### src/rtl/memcpy_job_scheduler_pkg.sv
// memcpy_job_scheduler_pkg: shared state encoding and constants for the
// memcpy job scheduler and its round-robin arbiter.
package memcpy_job_scheduler_pkg;

  // Scheduler FSM states; encoding is fixed so software/debug can decode it.
  typedef enum logic [1:0] {
    ST_IDLE  = 2'd0,
    ST_START = 2'd1,
    ST_WAIT  = 2'd2,
    ST_DONE  = 2'd3
  } sched_state_e;

  // Default watchdog limit in WAIT cycles and the watchdog counter width.
  localparam int DEFAULT_TIMEOUT_CYCLES = 65536;
  localparam int TMO_CNT_W              = 32;

endpackage

### src/rtl/memcpy_job_scheduler_rr_arbiter.sv
// memcpy_job_scheduler_rr_arbiter: combinational round-robin arbiter.
// Picks the first asserted request at or above ptr_i, wrapping at N_REQ.
module memcpy_job_scheduler_rr_arbiter
  import memcpy_job_scheduler_pkg::*;
#(
  parameter int N_REQ = 4,
  parameter int IDX_W = 2
) (
  input  logic [N_REQ-1:0] req_i,
  input  logic [IDX_W-1:0] ptr_i,
  output logic [N_REQ-1:0] gnt_o,
  output logic [IDX_W-1:0] idx_o,
  output logic             any_o
);

  int               cand;
  logic [IDX_W-1:0] cand_idx;
  logic             found;

  // Rotating priority search starting at the pointer.
  always_comb begin
    gnt_o    = '0;
    idx_o    = '0;
    found    = 1'b0;
    cand     = 0;
    cand_idx = '0;
    for (int i = 0; i < N_REQ; i++) begin
      cand     = (int'(ptr_i) + i) % N_REQ;
      cand_idx = IDX_W'(cand);
      if (!found && req_i[cand_idx]) begin
        found           = 1'b1;
        gnt_o[cand_idx] = 1'b1;
        idx_o           = cand_idx;
      end
    end
  end

  assign any_o = |req_i;

endmodule

### src/rtl/memcpy_job_scheduler.sv
// memcpy_job_scheduler: shares one memcpy_engine between N_REQ requester
// channels. Arbitrates round-robin, latches the winning job, pulses
// memcpy_start, waits for a done rising edge and returns a per-channel done.
// Optional: define MEMCPY_SCHED_TIMEOUT_EN to add a WAIT watchdog that aborts
// the job after TIMEOUT_CYCLES and flags it on req_err.
module memcpy_job_scheduler
  import memcpy_job_scheduler_pkg::*;
#(
  parameter int ADDR_WIDTH     = 64,
  parameter int N_REQ          = 4,
  parameter int IDX_W          = 2,
  parameter int TIMEOUT_CYCLES = DEFAULT_TIMEOUT_CYCLES
) (
  input  logic                        clk,
  input  logic                        rst_n,
  input  logic [N_REQ-1:0]            req_valid,
  input  logic [N_REQ*ADDR_WIDTH-1:0] req_src_addr,
  input  logic [N_REQ*ADDR_WIDTH-1:0] req_tgt_addr,
  input  logic [N_REQ*64-1:0]         req_len,
  output logic [N_REQ-1:0]            req_ready,
  output logic [N_REQ-1:0]            req_done,
  output logic                        req_err,
  output logic [ADDR_WIDTH-1:0]       memcpy_src_addr,
  output logic [ADDR_WIDTH-1:0]       memcpy_tgt_addr,
  output logic [63:0]                 memcpy_len,
  output logic                        memcpy_start,
  input  logic                        memcpy_done,
  output logic                        sched_busy,
  output logic [IDX_W-1:0]            cur_grant
);

  sched_state_e          state_q, state_d;
  logic [IDX_W-1:0]      ptr_q, ptr_d, grant_q, grant_d;
  logic [ADDR_WIDTH-1:0] src_q, src_d, tgt_q, tgt_d, src_sel, tgt_sel;
  logic [63:0]           len_q, len_d, len_sel;
  logic [N_REQ-1:0]      ready_q, ready_d, rdone_q, rdone_d, grant_oh;
  logic                  start_q, start_d, err_q, err_d, busy_q, busy_d;
  logic                  done_q, done_rise, timeout_hit;
  logic [N_REQ-1:0]      arb_gnt;
  logic [IDX_W-1:0]      arb_idx;
  logic                  arb_any;

  memcpy_job_scheduler_rr_arbiter #(
    .N_REQ (N_REQ),
    .IDX_W (IDX_W)
  ) u_arb (
    .req_i (req_valid),
    .ptr_i (ptr_q),
    .gnt_o (arb_gnt),
    .idx_o (arb_idx),
    .any_o (arb_any)
  );

  // A level already high when WAIT is entered must not count as completion.
  assign done_rise = memcpy_done & ~done_q;

`ifdef MEMCPY_SCHED_TIMEOUT_EN
  logic [TMO_CNT_W-1:0] tmo_cnt_q;

  // Watchdog: zero outside WAIT, counts every WAIT cycle.
  always_ff @(posedge clk or negedge rst_n) begin
    if (!rst_n)                 tmo_cnt_q <= '0;
    else if (state_q != ST_WAIT) tmo_cnt_q <= '0;
    else                        tmo_cnt_q <= tmo_cnt_q + 1'b1;
  end

  assign timeout_hit = (tmo_cnt_q == TMO_CNT_W'(TIMEOUT_CYCLES - 1));
`else
  logic [31:0] unused_tmo;
  assign unused_tmo  = TIMEOUT_CYCLES;
  assign timeout_hit = 1'b0;
`endif

  // Mux the winning channel's job and decode the in-service grant to one-hot.
  always_comb begin
    src_sel  = '0;
    tgt_sel  = '0;
    len_sel  = '0;
    grant_oh = '0;
    for (int k = 0; k < N_REQ; k++) begin
      if (arb_gnt[k]) begin
        src_sel = req_src_addr[k*ADDR_WIDTH +: ADDR_WIDTH];
        tgt_sel = req_tgt_addr[k*ADDR_WIDTH +: ADDR_WIDTH];
        len_sel = req_len[k*64 +: 64];
      end
      grant_oh[k] = (grant_q == IDX_W'(k));
    end
  end

  // FSM state register.
  always_ff @(posedge clk or negedge rst_n) begin
    if (!rst_n) state_q <= ST_IDLE;
    else        state_q <= state_d;
  end

  // FSM next-state logic.
  always_comb begin
    state_d = state_q;
    unique case (state_q)
      ST_IDLE:  if (arb_any) state_d = ST_START;
      ST_START: state_d = (len_q != '0) ? ST_WAIT : ST_DONE;
      ST_WAIT:  if (done_rise || timeout_hit) state_d = ST_DONE;
      ST_DONE:  state_d = ST_IDLE;
      default:  state_d = ST_IDLE;
    endcase
  end

  // Next values of the registered outputs, computed from the transition so
  // every output is a flop.
  always_comb begin
    src_d   = src_q;
    tgt_d   = tgt_q;
    len_d   = len_q;
    grant_d = grant_q;
    ptr_d   = ptr_q;
    ready_d = '0;
    start_d = 1'b0;
    rdone_d = '0;
    err_d   = 1'b0;
    busy_d  = (state_d != ST_IDLE);
    if (state_q == ST_IDLE && arb_any) begin
      src_d   = src_sel;
      tgt_d   = tgt_sel;
      len_d   = len_sel;
      grant_d = arb_idx;
      ready_d = arb_gnt;
      start_d = (len_sel != '0);
    end
    if (state_d == ST_DONE && state_q != ST_DONE) begin
      rdone_d = grant_oh;
      err_d   = (state_q == ST_WAIT) && timeout_hit && !done_rise;
    end
    if (state_q == ST_DONE) begin
      ptr_d = (grant_q == IDX_W'(N_REQ - 1)) ? '0 : grant_q + 1'b1;
    end
  end

  // Output, job and pointer registers.
  always_ff @(posedge clk or negedge rst_n) begin
    if (!rst_n) begin
      src_q   <= '0;
      tgt_q   <= '0;
      len_q   <= '0;
      grant_q <= '0;
      ptr_q   <= '0;
      ready_q <= '0;
      rdone_q <= '0;
      start_q <= 1'b0;
      err_q   <= 1'b0;
      busy_q  <= 1'b0;
      done_q  <= 1'b0;
    end else begin
      src_q   <= src_d;
      tgt_q   <= tgt_d;
      len_q   <= len_d;
      grant_q <= grant_d;
      ptr_q   <= ptr_d;
      ready_q <= ready_d;
      rdone_q <= rdone_d;
      start_q <= start_d;
      err_q   <= err_d;
      busy_q  <= busy_d;
      done_q  <= memcpy_done;
    end
  end

  assign memcpy_src_addr = src_q;
  assign memcpy_tgt_addr = tgt_q;
  assign memcpy_len      = len_q;
  assign memcpy_start    = start_q;
  assign req_ready       = ready_q;
  assign req_done        = rdone_q;
  assign req_err         = err_q;
  assign sched_busy      = busy_q;
  assign cur_grant       = grant_q;

endmodule

### config.mk
export PLATFORM = asap7
export DESIGN_NAME = memcpy_job_scheduler
export DESIGN_NICKNAME = d
export VERILOG_FILES = /design/src/rtl/memcpy_job_scheduler_pkg.sv /design/src/rtl/memcpy_job_scheduler_rr_arbiter.sv /design/src/rtl/memcpy_job_scheduler.sv
export SDC_FILE = /design/constraint.sdc
export NUM_CORES = 1
export LEC_CHECK = 0
export BUFFER_PORTS_ARGS = -buffer_cell BUFx2_ASAP7_75t_R
export CAP_MARGIN = 20
export CORE_AREA = 1.5 1.5 32.2 32.4
export CORNER = BC
export CTS_BUF_LIST = BUFx8_ASAP7_75t_R
export DETAILED_ROUTE_END_ITERATION = 8
export DIE_AREA = 0 0 33.7 33.9
export HOLD_SLACK_MARGIN = 15.0
export PLACE_DENSITY = 0.62
export SLEW_MARGIN = 0
export SYNTH_ARGS = -nofsm -noshare
export SYNTH_HDL_FRONTEND = slang
export SYNTH_HIERARCHICAL = 1
export SYNTH_MINIMUM_KEEP_SIZE = 0
export SYNTH_SLANG_ARGS = --single-unit
### constraint.sdc
# times in ps, capacitances in fF
create_clock -name clk -period 610 [get_ports clk]
set_input_delay 30.5 -clock clk [delete_from_list [all_inputs] [get_ports clk]]
set_output_delay 30.5 -clock clk [all_outputs]
set_load 0.5 [all_outputs]
Word level (Yosys, flattened, before mapping)
Index checks and enable logic that the tools add are counted.
{"block": "word_totals", "elab_cells": 101, "inputBits": 775, "out_inout_bits": 205, "ff_bits": 209}
{"block": "op_classes", "muxes": 47, "n_reduce_logical": 18, "n_addsub": 4, "n_eq_ne": 8, "magnitude_cmp": 8, "n_bitwise": 5}
{"cell": "64-bit two-way mux", "count": 12}
{"cell": "64-bit nonzero test", "count": 2}
{"cell": "4-bit two-way mux", "count": 6}
{"cell": "2-bit two-way mux", "count": 7}
{"cell": "1-bit two-way mux", "count": 13}
{"cell": "2-bit by 3-bit < comparator with 1-bit output (second input constant)", "count": 4}
{"cell": "4-bit OR", "count": 3}
{"cell": "2-bit == test (second input constant)", "count": 5}
{"cell": "1-bit logical AND", "count": 9}
{"cell": "1-bit binary-select mux with 2-bit select", "count": 4}
{"cell": "1-bit demux with 2-bit select", "count": 4}
{"cell": "2-bit by 1-bit >= comparator with 1-bit output (second input constant)", "count": 4}
{"cell": "2-bit one-hot mux with 4 select lines", "count": 1}
{"cell": "2-bit by 1-bit adder with 2-bit output (second input constant)", "count": 2}
{"cell": "2-bit adder (second input constant)", "count": 2}
{"cell": "2-bit by 1-bit == test with 1-bit output (second input constant)", "count": 2}
{"cell": "2-bit logical NOT", "count": 2}
{"cell": "4-bit OR reduction", "count": 1}
{"cell": "1-bit logical NOT", "count": 3}
{"cell": "2-bit != test (second input constant)", "count": 1}
{"cell": "2-bit nonzero test", "count": 1}
{"cell": "1-bit bitwise AND", "count": 1}
{"cell": "1-bit NOT", "count": 1}

Longest topological paths before layout
Gate-level depths: netlist of run 1.
{"block": "depth", "depth_word": 18, "mapped_depth": 14, "mapped_depth_nobuf": 10}

Modules after synthesis
The synthesis of run 1 kept the hierarchy.
{"module": "memcpy_job_scheduler", "n_inst": 1, "cells_each": 1791, "seq_area_each_um2": 79.228, "area_each_um2": 234.884}
{"module": "memcpy_job_scheduler_rr_arbiter", "n_inst": 1, "cells_each": 29, "seq_area_each_um2": 0.000, "area_each_um2": 3.237}

Least setup slack after synthesis of run 1
Ideal clock, no wire load.
{"block": "synth_path", "kind": "register -> register", "start": "register ptr_q[1]", "end": "register start_q, in the netlist memcpy_start", "period_less_slack_ps": 300.1, "arrival_ps": 294.9, "setup_ps": 5.2, "required_time_ps": 604.8, "slack_ps": 309.9, "path_stages_with_launch": 14, "n_path_buf": 3, "path_cell_list": "DFFASRHQNx1 -> INVx1 -> BUFx12f -> INVx8 -> AO22x2 -> OA211x2 -> BUFx3 -> BUFx2 -> NAND2x1 -> OAI21x1 -> AO33x2 -> OR5x1 -> OR5x1 -> OA21x2"}
{"block": "synth_via", "elab_chain_len": 18, "elab_cells_between_ends": 53, "classes_between": "3 x add/sub; 8 x order compare; 28 x mux; 3 x bitwise; 11 x reduce/logical"}
{"item": "start: declaration", "line_no": "memcpy_job_scheduler.sv:33", "rtl": "logic [IDX_W-1:0] ptr_q, ptr_d, grant_q, grant_d;"}
{"item": "start signal: assignment", "line_no": "memcpy_job_scheduler.sv:157", "rtl": "ptr_q <= ptr_d;"}
{"item": "parallel branches: the longest is 11 deep, another holds 2-bit by 3-bit < comparator with 1-bit output"}
{"item": "4-bit two-way mux (*)", "line_no": "memcpy_job_scheduler_rr_arbiter.sv:30", "rtl": "if (!found && req_i[cand_idx]) begin"}
{"item": "via arb_gnt[0]", "line_no": "memcpy_job_scheduler.sv:39", "rtl": "logic [N_REQ-1:0] arb_gnt;"}
{"item": "64-bit two-way mux (*) (4 in series)", "line_no": "memcpy_job_scheduler.sv:81", "rtl": "if (arb_gnt[k]) begin"}
{"item": "64-bit nonzero test (*)", "line_no": "memcpy_job_scheduler.sv:127", "rtl": "start_d = (len_sel != '0);"}
{"item": "1-bit two-way mux (*)", "line_no": "memcpy_job_scheduler.sv:121", "rtl": "if (state_q == ST_IDLE && arb_any) begin"}
{"item": "via start_d", "line_no": "memcpy_job_scheduler.sv:37", "rtl": "logic start_q, start_d, err_q, err_d, busy_q, busy_d;"}
{"item": "end signal: assignment", "line_no": "memcpy_job_scheduler.sv:160", "rtl": "start_q <= start_d;"}
{"item": "end: declaration", "line_no": "memcpy_job_scheduler.sv:37"}
Mark *: on every way through the listed nets, which the timed path passes. The select of a mux whose other input is x is not followed.
A chain may end at the register's enable or synchronous reset.

Worst setup path in the final report of run 1
{"block": "layout_path", "start": "register ptr_q[1]", "end": "register tgt_q[22], in the netlist memcpy_tgt_addr[22]"}
{"block": "layout_via", "elab_cells_between_ends": 51, "classes_between": "3 x add/sub; 8 x order compare; 27 x mux; 3 x bitwise; 10 x reduce/logical"}
{"item": "parallel branches: the longest is 11 deep, another holds 2-bit by 3-bit < comparator with 1-bit output"}
{"item": "4-bit two-way mux (*)", "line_no": "memcpy_job_scheduler_rr_arbiter.sv:30"}
{"item": "via arb_gnt[3]", "line_no": "memcpy_job_scheduler.sv:39"}
{"item": "64-bit two-way mux (*)", "line_no": "memcpy_job_scheduler.sv:81"}
{"item": "end signal: assignment", "line_no": "memcpy_job_scheduler.sv:154", "rtl": "tgt_q <= tgt_d;"}
{"item": "end: declaration", "line_no": "memcpy_job_scheduler.sv:34", "rtl": "logic [ADDR_WIDTH-1:0] src_q, src_d, tgt_q, tgt_d, src_sel, tgt_sel;"}
Marks and branches as above.

==> results of run 1 <==
## where the power goes
group	total (uW)	switching [uW]	internal [uW]	leakage [uW]
logic	3300	1450	1850	0.175
registers	1080	168	913	0.0245
clock network	488	216	272	0.00587
## synth_stat cells, types with 42 or more instances
cell type	instances	area, um^2
AND2x2	221	19.3
INVx1	212	9.27
DFFASRHQNx1	209	79.2
OR3x1	173	15.1
BUFx2	152	11.1
OA211x2	132	15.4
OA21x2	132	13.5
AO221x1	130	19.0
NOR2x1	64	5.60
AO21x1	52	4.55
NAND2x1	45	3.94
OR2x2	45	3.94
OAI21x1	43	5.02
AO31x2	42	9.80
AOI211x1	42	7.35
## final cells by class
| type | count | area (um^2) |
|---|---|---|
| Clock inverter | 15 | 0.787 |
| Timing Repair Buffer | 1780 | 131 |
| Sequential cell | 209 | 79.2 |
| Tie cell | 210 | 9.19 |
| Clock buffer | 36 | 6.30 |
| Inverter | 217 | 9.68 |
| Tap cell | 286 | 8.34 |
| Multi-Input combinational cell | 1210 | 135 |
| Fill cell | 4617 | 565 |
## what timing repair did
| action | in CTS | in global routing |
|---|---|---|
| setup buffers | 0 | 0 |
| endpoints found under the setup margin | 0 | 0 |
| hold endpoints to repair | 267 | 76 |
| hold buffers | 638 | 137 |
## tightest hold or removal path: cells and delay by family
| kind | cells | cell delay [ps] |
|---|---|---|
| AO/OA/AOI/OAI | 3 | 30 |
| buffers and inverters | 3 | 37 |
## state kept, by name (all words and copies together), names as in the netlist, 2 cells and up
register         cells
memcpy_src_addr     64
memcpy_tgt_addr     64
state_q              2
cur_grant            2
req_done             4
memcpy_len          64
ptr_q                2
req_ready            4
## placed cells by master, fill, tap and decap left out, types with 4 or more instances in the layout
| cell type | instances |
|---|---|
| BUFx2 | 1752 |
| OA222x2 | 22 |
| BUFx3 | 16 |
| OR3x1 | 172 |
| AND2x2 | 221 |
| OA21x2 | 132 |
| AO31x2 | 42 |
| NAND2x1 | 45 |
| BUFx8 | 36 |
| OAI21x1 | 43 |
| OR2x2 | 45 |
| AND3x1 | 4 |
| AO33x2 | 21 |
| INVx1 | 221 |
| TIEHIx1 | 209 |
| OR5x1 | 8 |
| OA211x2 | 132 |
| AOI211x1 | 42 |
| OR4x1 | 4 |
| NOR2x1 | 64 |
| AO21x1 | 52 |
| BUFx6f | 10 |
| AND5x1 | 8 |
| INVx2 | 6 |
| AO221x1 | 130 |
| DFFASRHQNx1 | 209 |
| AND4x1 | 12 |
## worst paths after layout
check	slack, ps	start	to
setup / recovery	71	ptr_q[1]	memcpy_tgt_addr[22]
hold / removal	18	req_len[124]	memcpy_len[60]
setup reg to reg	71	ptr_q[1]	memcpy_tgt_addr[22]
hold reg to reg	47	cur_grant[1]	req_done[1]
max in group asynchronous	428	rst_n	memcpy_len[60]
min in group asynchronous	25	rst_n	memcpy_tgt_addr[23]
## cells by family after synthesis
kind of cell	Yosys count	share of synthesized area (%)
simple gates	585	21.8
flops	209	33.3
buf+inv	399	10.2
other cells	2	0.0367
compound gates	623	34.6
xor+xnor	2	0.135
## metrics by stage
step / cell area, um^2 / cells / setup slack (ps)
CTS: 369 / 3825 / 136
detailed placement: 315 / 3136 / 164
global placement: 315 / 3136 / 167
floorplan: 247 / 2028 / 310
global route: 379 / 3963 / 81.6
finish: 379 / 3963 / 70.5
## layer usage
| layer | part of all wire (%) | GRT usage, % | vias up |
|---|---|---|---|
| M2 | 30 | 24.9 | 15224 |
| M3 | 43 | 23.1 | 3150 |
| M5 | 8.0 | 5.77 | 12 |
| M6 | 0.031 | 0 | 2 |
| M7 | 0 | 0 | - |
| M1 | - | - | 10030 |
| M4 | 19 | 8.27 | 621 |
==> impl_metrics.csv, run 1 <==
group,metric,value,unit
worst_setup_path,max_stage_delay,94,ps
timing,tns,0,ps
synth,ys_ff_latch,209,
detailed_routing,m2_length,3840,um
detailed_routing,wl_m3,5540,um
floorplanning,start_util,25.2,%
timing,worst_slew_pin_slew,349,ps
worst_setup_path,crit_chain,"INVx1 > INVx8 > AOI21x1 > OA211x2 > INVx3 > BUFx3 > OA211x2 > OR3x1 > BUFx2 > OA21x2 > BUFx2",
layout,fin_nets,4431,
outcome,violations,"slew limit",
detailed_routing,via_count,29039,
worst_setup_path,arrival,604,ps
worst_setup_path,cp.buffers_inverters,6,
clocking,numCtsBuffers,28,
clocking,root_buffer,"BUFx8",
floorplanning,die_width,33.7,um
global_route,grt_pass1_vias,24781,
detailed_routing,final_antenna_net_count,0,
synth,syn_area_per_cell,0.131,um^2
placed_design,io_buffers,978,
worst_setup_path,path_class,"register to register",
worst_hold_path,whs_path_depth,6,
power_and_ir_drop,power.density,12800,nW/um^2
timing,hold_viol,0,
detailed_routing,vias_per_cell,7.33,
floorplanning,coreArea,944,um^2
worst_setup_path,crit_cells,11,
synth,yosysWarnings,33,
synth,synth_area,238,um^2
clocking,cts_tree,"built",
worst_setup_path,crit_path_end_kind,"register",
floorplanning,die_area,1140,um^2
global_route,grt_max_degree,113,
timing,final.setup_skew,7.85,ps
clocking,clockBufferDepth,3,
floorplanning,num_rows,114,
placed_design,hpwl,9700,um
detailed_routing,wirelength,12800,um
synth,synth_cell_types,36,
timing,slew_headroom,-9.02,%
clocking,clk_latency,71,ps
detailed_routing,wl_m4,2390,um
timing,holdWs,17.6,ps
outcome,outcome,"finished with violations",
timing,setup_viol,0,
global_route,grt.total_usage,12.5,%
global_route,grt.overflow.total,0,
layout,antenna_cells,0,
worst_setup_path,crit_family,"compound AO/OA/AOI/OAI gates",
layout,area_delta_synth_final,59.3,%
worst_setup_path,critPathSlowestCell,"OA211x2",
detailed_routing,drc,0,
clocking,htreeDepth,1,
timing,fin_crit_sh,88.4,%
worst_setup_path,startpoint_type,"register",
worst_setup_path,cp_max_fo,102,
detailed_routing,dr.first_iter.drc_count,744,
timing,drv_slew,79,
floorplanning,die_h,33.9,um
floorplanning,ios,980,
clocking,cts.clk_slew.worst_paths,12,ps
detailed_routing,wl_per_cell,3.23,um
power_and_ir_drop,ir_drop,3.49,mV
detailed_routing,first_pass_iters,5,
layout,final_util,40.2,%
timing,fin_crit,539,ps
synth,synthFlopType,"DFFASRHQNx1",
global_route,grt_pass1_wl,17200,um
placed_design,routabilityCongestion,0.613,
worst_setup_path,cp.required,675,ps
clocking,cts.sinks,209,
power_and_ir_drop,p_leak,0.206,uW
synth,synth_seq_area_share,33.3,%
clocking,cts_resized,0,
synth,netlist_instances,1820,
worst_hold_path,hp-class,"primary input to register",
timing,fmax,1.85,GHz
flow_run,drv_cap,0,
synth,ys_async_sr_fraction,100,%
worst_setup_path,worst-r2r-cell-count,11,
power_and_ir_drop,total_power,4870,uW
timing,grt_setup_unrepaired,"false",
layout,drive_above_1_share,66.5,%
(Power assumes the default switching activity.)
==> run 2: changes to the inputs <==
--- a/config.mk
+++ b/config.mk
@@ -5,13 +5,14 @@
 export SDC_FILE = /design/constraint.sdc
 export NUM_CORES = 1
 export LEC_CHECK = 0
+export ABC_AREA = 1
 export BUFFER_PORTS_ARGS = -buffer_cell BUFx2_ASAP7_75t_R
 export CAP_MARGIN = 20
-export CORE_AREA = 1.5 1.5 32.2 32.4
+export CORE_AREA = 1 1 32.6 32.8
 export CORNER = BC
 export CTS_BUF_LIST = BUFx8_ASAP7_75t_R
 export DETAILED_ROUTE_END_ITERATION = 8
-export DIE_AREA = 0 0 33.7 33.9
+export DIE_AREA = 0 0 33.6 33.8
 export HOLD_SLACK_MARGIN = 15.0
 export PLACE_DENSITY = 0.62
 export SLEW_MARGIN = 0
==> constraint.sdc (replaced) <==
# times in ps, capacitances in fF
create_clock -name clk -period 480 [get_ports clk]
set_input_delay 24 -clock clk [delete_from_list [all_inputs] [get_ports clk]]
set_output_delay 24 -clock clk [all_outputs]
set_load 0.5 [all_outputs]
==> run 2 against run 1 <==
Against the previous run:
- the flow now finishes without violations
- critical path depth grew 6
- flip-flop and latch count is the same
- utilization grew 2.1 points
- final cell count grew 17%
- combinational power grew 140%
- wire length up 2.5%
- synthesized area rose by 1.4%
- design area is 11% higher
- critical path type unchanged
- largest cell class is now buffers
==> impl_metrics.csv, run 2 <==
group,metric,value,unit
detailed_routing,wirelength,13100,um
global_route,grt_pass1_wl,16800,um
floorplanning,die_h,33.8,um
synth,yosysTopAreaCellShare,32.8,%
layout,area_delta_synth_final,74.7,%
clocking,cts.sinks,209,
global_route,grt_pass1_vias,25201,
power_and_ir_drop,ir_drop,8.06,mV
detailed_routing,dr.first_iter.drc_count,649,
layout,fin_nets,5114,
clocking,root_buffer,"BUFx8",
synth,syn_area_per_cell,0.122,um^2
power_and_ir_drop,p_leak,0.213,uW
worst_hold_path,hp-class,"primary input to register",
worst_setup_path,path_class,"register to register",
layout,final_cell_mix,"BUFx2 (2242), INVx1 (355), NOR2x1 (348)",
global_route,grt.overflow.total,0,
worst_setup_path,startpoint_type,"register",
detailed_routing,final_antenna_net_count,0,
timing,fin_crit,462,ps
clocking,cts.clk_slew.worst_paths,13,ps
layout,design_area,422,um^2
timing,slew_headroom,19.6,%
synth,synth_cell_types,32,
timing,fmax,2.17,GHz
timing,fin_crit_sh,96.2,%
floorplanning,ios,980,
synth,synthFlopType,"DFFASRHQNx1",
detailed_routing,vias_per_cell,6.68,
detailed_routing,wl_per_cell,2.82,um
outcome,outcome,"finished clean",
worst_setup_path,cp_max_fo,35,
layout,fillCellCount,4681,
timing,setup_viol,0,
clocking,cts_tree,"built",
placed_design,io_buffers,978,
detailed_routing,via_count,31055,
clocking,htreeDepth,1,
synth,synth_common_cells,"INVx1 (350), NOR2x1 (348), AO221x1 (255), DFFASRHQNx1 (209), NAND2x1 (175)",
layout,final_util,42.3,%
timing,worst_slew_pin_slew,257,ps
clocking,clockBufferDepth,3,
placed_design,hpwl,9680,um
global_route,grt_max_degree,88,
layout,drive_above_1_share,57.6,%
layout,antenna_cells,0,
synth,synth_most_common_cell,"INVx1",
timing,tns,0,ps
synth,synthTopCellsByArea,"DFFASRHQNx1 (33%), AO221x1 (15%), NOR2x1 (13%), INVx1 (6.3%), NAND2x1 (6.3%)",
synth,yosysWarnings,33,
worst_setup_path,crit_path_end_kind,"register",
floorplanning,start_util,24.2,%
worst_setup_path,arrival,514,ps
detailed_routing,drc,0,
floorplanning,die_area,1140,um^2
global_route,grt.total_usage,12.4,%
detailed_routing,first_pass_iters,4,
clocking,clk_latency,71,ps
timing,final.setup_skew,7.94,ps
timing,drv_slew,0,
synth,synth_area,241,um^2
floorplanning,num_rows,117,
flow_run,drv_cap,0,
synth,yosys.area.top_type,"DFFASRHQNx1",
timing,grt_setup_unrepaired,"false",
synth,ys_ff_latch,209,
clocking,numCtsBuffers,28,
placed_design,placed_cell_area,322,um^2
power_and_ir_drop,power.density,23100,nW/um^2
synth,synth_seq_area_share,32.8,%
placed_design,routabilityCongestion,0.612,
synth,ys_async_sr_fraction,100,%
clocking,postCtsSetupBuffers,0,
layout,final_common_cell,"BUFx2",
worst_setup_path,cp.required,532,ps
floorplanning,coreArea,996,um^2
synth,netlist_instances,1976,
floorplanning,die_width,33.6,um
timing,hold_viol,0,
[run 2: cell types whose count changed after synthesis, sizes merged, moves of 59 or more]
cell	delta
NOR2	+286
AND2	-212
OR3	-173
INV	+137
NAND2	+135
OA211	-132
AO221	+125
AOI21	+77
AO21	+59
[run 2: layout make-up]
| class | count | area (um^2) | area share (%) |
|---|---|---|---|
| clock buffers | 34 | 5.95 | 1.41 |
| clock inverters | 16 | 0.948 | 0.225 |
| inverters | 354 | 15.6 | 3.70 |
| multi-input cells | 1246 | 133 | 31.7 |
| flip-flops and latches | 209 | 79.2 | 18.8 |
| well taps | 293 | 8.54 | 2.03 |
| tie cells | 210 | 9.19 | 2.18 |
| repair buffers | 2290 | 169 | 40.0 |
[run 2: through the flow]
step	std cells	worst slack, ps	total power (uW)	hold slack, ps
final	4652	18.4	9750	17.8
after global routing	4652	0.655	10100	14.5
after CTS	4067	52.6	8630	-24.1
after detailed placement	3336	64.0	7020	27.3
after global placement	3336	67.5	7010	27.3
after floorplan	2184	144	5950	7.10
[run 2: report_power, final]
part	leakage (uW)	switching, uW	internal, uW	total (uW)
Combinational	0.184	3750	4030	7780
Sequential	0.0234	267	1090	1360
Clock	0.00571	282	330	612
Total	0.213	4300	5450	9750
[run 2: routing by layer]
| layer | vias up | GRT usage (%) | wire length [um] |
|---|---|---|---|
| M1 | 11169 | - | - |
| M3 | 3376 | 24.2 | 6020 |
| M6 | 2 | 0 | 4 |
| M2 | 15879 | 23.7 | 3590 |
| M4 | 623 | 7.28 | 2420 |
| M7 | - | 0 | 0 |
| M5 | 6 | 5.95 | 1080 |
[run 2: timing repair]
action                                 4_1_cts  5_1_grt
hold buffers                               681      585
endpoints found under the hold margin      275      143
setup endpoints to repair                    0        0
[run 2: cell families (layout without fill, tap and decap cells)]
group                     Yosys count  in the layout  share of synthesized area (%)
and+or+nand+nor                   582            582                           22.0
other                               2            210                         0.0362
DFF                               209            209                           32.8
buffers and inverters             519           2694                           12.1
xor gates and xnor gates            3              3                          0.205
AOI/OAI and AO/OA                 661            661                           32.9
[run 2: final timing paths]
path | from | end | slack, ps | cells after the start
max in group asynchronous | rst_n | memcpy_src_addr[37] | 369 | 6
min reg2reg | cur_grant[0] | req_done[0] | 62 | 2
min | req_src_addr[84] | memcpy_src_addr[20] | 18 | 5
max | ptr_q[0] | memcpy_src_addr[11] | 18 | 17
min in group asynchronous | rst_n | memcpy_src_addr[12] | 21 | 5
max reg2reg | ptr_q[0] | memcpy_src_addr[11] | 18 | 17
[run 2: critical path: stages (launching register included)]
cell	delay, ps
DFFASRHQNx1	39
INVx1	7
BUFx3	31
INVx2	17
NAND2x1	18
NAND2x1	15
NAND2x2	19
NOR2x2	28
NAND3x1	25
NAND3x2	25
INVx3	27
AND2x2	39
BUFx6f	26
OA21x2	25
AO221x1	20
BUFx2	14
BUFx2	12
BUFx2	12
==> run 3: changes to the inputs <==
--- a/config.mk
+++ b/config.mk
@@ -5,14 +5,13 @@
 export SDC_FILE = /design/constraint.sdc
 export NUM_CORES = 1
 export LEC_CHECK = 0
-export ABC_AREA = 1
 export BUFFER_PORTS_ARGS = -buffer_cell BUFx2_ASAP7_75t_R
 export CAP_MARGIN = 20
-export CORE_AREA = 1 1 32.6 32.8
+export CORE_AREA = 1 1 32.4 32.6
 export CORNER = BC
 export CTS_BUF_LIST = BUFx8_ASAP7_75t_R
 export DETAILED_ROUTE_END_ITERATION = 8
-export DIE_AREA = 0 0 33.6 33.8
+export DIE_AREA = 0 0 33.4 33.6
 export HOLD_SLACK_MARGIN = 15.0
 export PLACE_DENSITY = 0.62
 export SLEW_MARGIN = 0
==> run 3 against run 2 <==
Against the previous run:
- via count shrank 5.3%
- die area shrank 1.2%
- flip-flop and latch count unchanged
- worst hold slack improved by 0.63 ps
- non-clock buffer count decreased by 329
- combinational power shrank 42%
- register-to-register slack improved by 14 ps
- design area fell by 6.7%
- power decreased by 34%
- wire length is 3.9% lower
- clock power decreased by 1%
- clock skew decreased by 2.1 ps
- largest power group unchanged
==> impl_metrics.csv, run 3 (synthesized netlist as in run 1, its figures left out) <==
group,metric,value,unit
clocking,cts_resized,0,
layout,fin_nets,4613,
worst_setup_path,cp.required,543,ps
worst_setup_path,crit_cells,11,
worst_setup_path,critPathSlowestCell,"OA211x2",
layout,final_util,40.0,%
floorplanning,die_h,33.6,um
timing,fin_crit_sh,93.2,%
power_and_ir_drop,power.density,16500,nW/um^2
layout,seqCellArea,79.2,um^2
power_and_ir_drop,power_frac_clock,9.3,%
timing,grt_setup_unrepaired,"false",
layout,drive_above_1_share,68.0,%
power_and_ir_drop,p_switching,2410,uW
layout,area_delta_synth_final,65.1,%
timing,setup_viol,0,
clocking,cts.clk_slew.worst_paths,12,ps
detailed_routing,wl_per_cell,3.04,um
clocking,clockBufferDepth,3,
worst_setup_path,cp_max_fo,89,
power_and_ir_drop,sw_frac_of_total,37.2,%
worst_setup_path,arrival,511,ps
placed_design,routabilityCongestion,0.607,
global_route,grt_pass1_wl,16800,um
power_and_ir_drop,internal-power,4070,uW
layout,final_cell_mix,"BUFx2 (1920), INVx1 (225), AND2x2 (221)",
timing,fmax,2.23,GHz
floorplanning,num_rows,116,
worst_hold_path,hp-class,"primary input to register",
power_and_ir_drop,ir_drop,4.58,mV
detailed_routing,wirelength,12600,um
power_and_ir_drop,p_leak,0.216,uW
timing,tns,0,ps
placed_design,dp.cells,3154,
worst_setup_path,crit_family,"compound AO/OA/AOI/OAI gates",
worst_setup_path,crit_path_end_kind,"register",
detailed_routing,via_count,29416,
layout,final_common_cell,"BUFx2",
clocking,root_buffer,"BUFx8",
floorplanning,coreArea,983,um^2
clocking,postCtsSetupBuffers,0,
worst_hold_path,worstHoldStart,"req_len[91]",
timing,final.setup_skew,5.80,ps
layout,antenna_cells,0,
clocking,cts_tree,"built",
worst_setup_path,r2r_start,"ptr_q[1]",
timing,hold_viol,0,
flow_run,drv_cap,0,
global_route,grt_max_degree,98,
timing,drv_slew,0,
timing,slew_headroom,1.23,%
placed_design,io_buffers,978,
detailed_routing,final_antenna_net_count,0,
detailed_routing,drc,0,
power_and_ir_drop,seqPwrFrac,21.2,%
placed_design,hpwl,9530,um
worst_setup_path,r2r_slack,32,ps
worst_setup_path,crit_chain,"INVx1 > INVx8 > AOI21x1 > OA211x2 > INVx3 > BUFx6f > OA211x2 > OR3x1 > BUFx2 > OA21x2 > BUFx2",
floorplanning,ios,980,
detailed_routing,vias_per_cell,7.09,
detailed_routing,first_pass_iters,5,
detailed_routing,dr.first_iter.drc_count,875,
placed_design,preCtsSetupSlack,99.2,ps
worst_hold_path,hold_end,"memcpy_len[27]",
worst_setup_path,path_class,"register to register",
outcome,outcome,"finished clean",
layout,fillCellCount,4871,
layout,multiInputGateArea,135,um^2
timing,worst_slew_pin_slew,316,ps
clocking,numCtsBuffers,29,
worst_setup_path,startpoint_type,"register",
clocking,clk_latency,70,ps
floorplanning,die_width,33.4,um
floorplanning,start_util,24.2,%
worst_hold_path,whs_path_depth,6,
floorplanning,die_area,1120,um^2
timing,setup_ws,32.4,ps
worst_setup_path,r2r_end,"memcpy_tgt_addr[30]",
timing,fin_crit,448,ps
global_route,grt_pass1_vias,25042,
global_route,grt.total_usage,12.6,%
power_and_ir_drop,combPwrFrac,69.4,%
worst_setup_path,cp.buffers_inverters,6,
worst_setup_path,worst-r2r-cell-count,11,
clocking,htreeDepth,1,
global_route,grt.overflow.total,0,
clocking,cts.sinks,209,
layout,fin_cells,4150,
worst_setup_path,max_stage_delay,91,ps
run 3: cell types whose count changed in the layout (fill, tap and decap cells not counted), sizes merged, moves of 125 or more:
cell	change
BUF	-329
OA211	+132
NOR2	-286
INV	-135
AO221	-125
NAND2	-135
AND2	+212
OR3	+173
run 3: repair_timing:
action / 4_1_cts / 5_1_grt
hold buffers: 643 / 300
setup endpoints to repair: 0 / 0
endpoints found under the hold margin: 249 / 110
run 3: cell type report:
cell class	count	share of cell area [%]
clock inverters	18	0.237
well taps	291	2.16
multi-input cells	1210	34.3
flip-flops and latches	209	20.2
inverters	217	2.46
tie cells	210	2.34
repair buffers	1961	36.9
clock buffers	34	1.51
run 3: worst max path at each step:
stage          startpoint                   to
2_1_floorplan    ptr_q[1]         memcpy_start
3_3_place_gp     ptr_q[1]         memcpy_start
3_5_place_dp     ptr_q[1]         memcpy_start
4_1_cts          ptr_q[1]  memcpy_src_addr[29]
5_1_grt          ptr_q[1]  memcpy_tgt_addr[41]
6_report         ptr_q[1]  memcpy_tgt_addr[30]
run 3: worst register-to-register path, stage by stage (launching register included):
cell and delay, ps:
DFFASRHQNx1 44, INVx1 43, INVx8 13, AOI21x1 9, OA211x2 26, INVx3 22
BUFx6f 34, OA211x2 189, OR3x1 23, BUFx2 15, OA21x2 12, BUFx2 15
run 3: routing by layer:
metal / track usage, % / up-vias / routed length (um)
M7: 0 / - / 0
M1: - / 10394 / -
M5: 5.06 / 12 / 919
M2: 24.5 / 15195 / 3580
M3: 24.4 / 3198 / 5690
M6: 0 / 0 / 10
M4: 8.07 / 617 / 2410
run 3: stage by stage:
stage | hold slack (ps) | total power [uW] | instance area, um^2
after floorplan | 7.10 | 3900 | 247
after global placement | 29.8 | 4830 | 317
after detailed placement | 29.7 | 4840 | 317
after CTS | -7.52 | 6130 | 371
after global routing | 15.2 | 6680 | 393
final | 18.4 | 6480 | 393
run 3: power by group through the flow:
| stage | clock network [uW] | registers [uW] | logic (uW) |
|---|---|---|---|
| after floorplan | 0 | 1320 | 2580 |
| after global placement | 0 | 1390 | 3440 |
| after detailed placement | 0 | 1390 | 3450 |
| after CTS | 609 | 1380 | 4150 |
| after global routing | 633 | 1390 | 4650 |
| final | 604 | 1380 | 4500 |
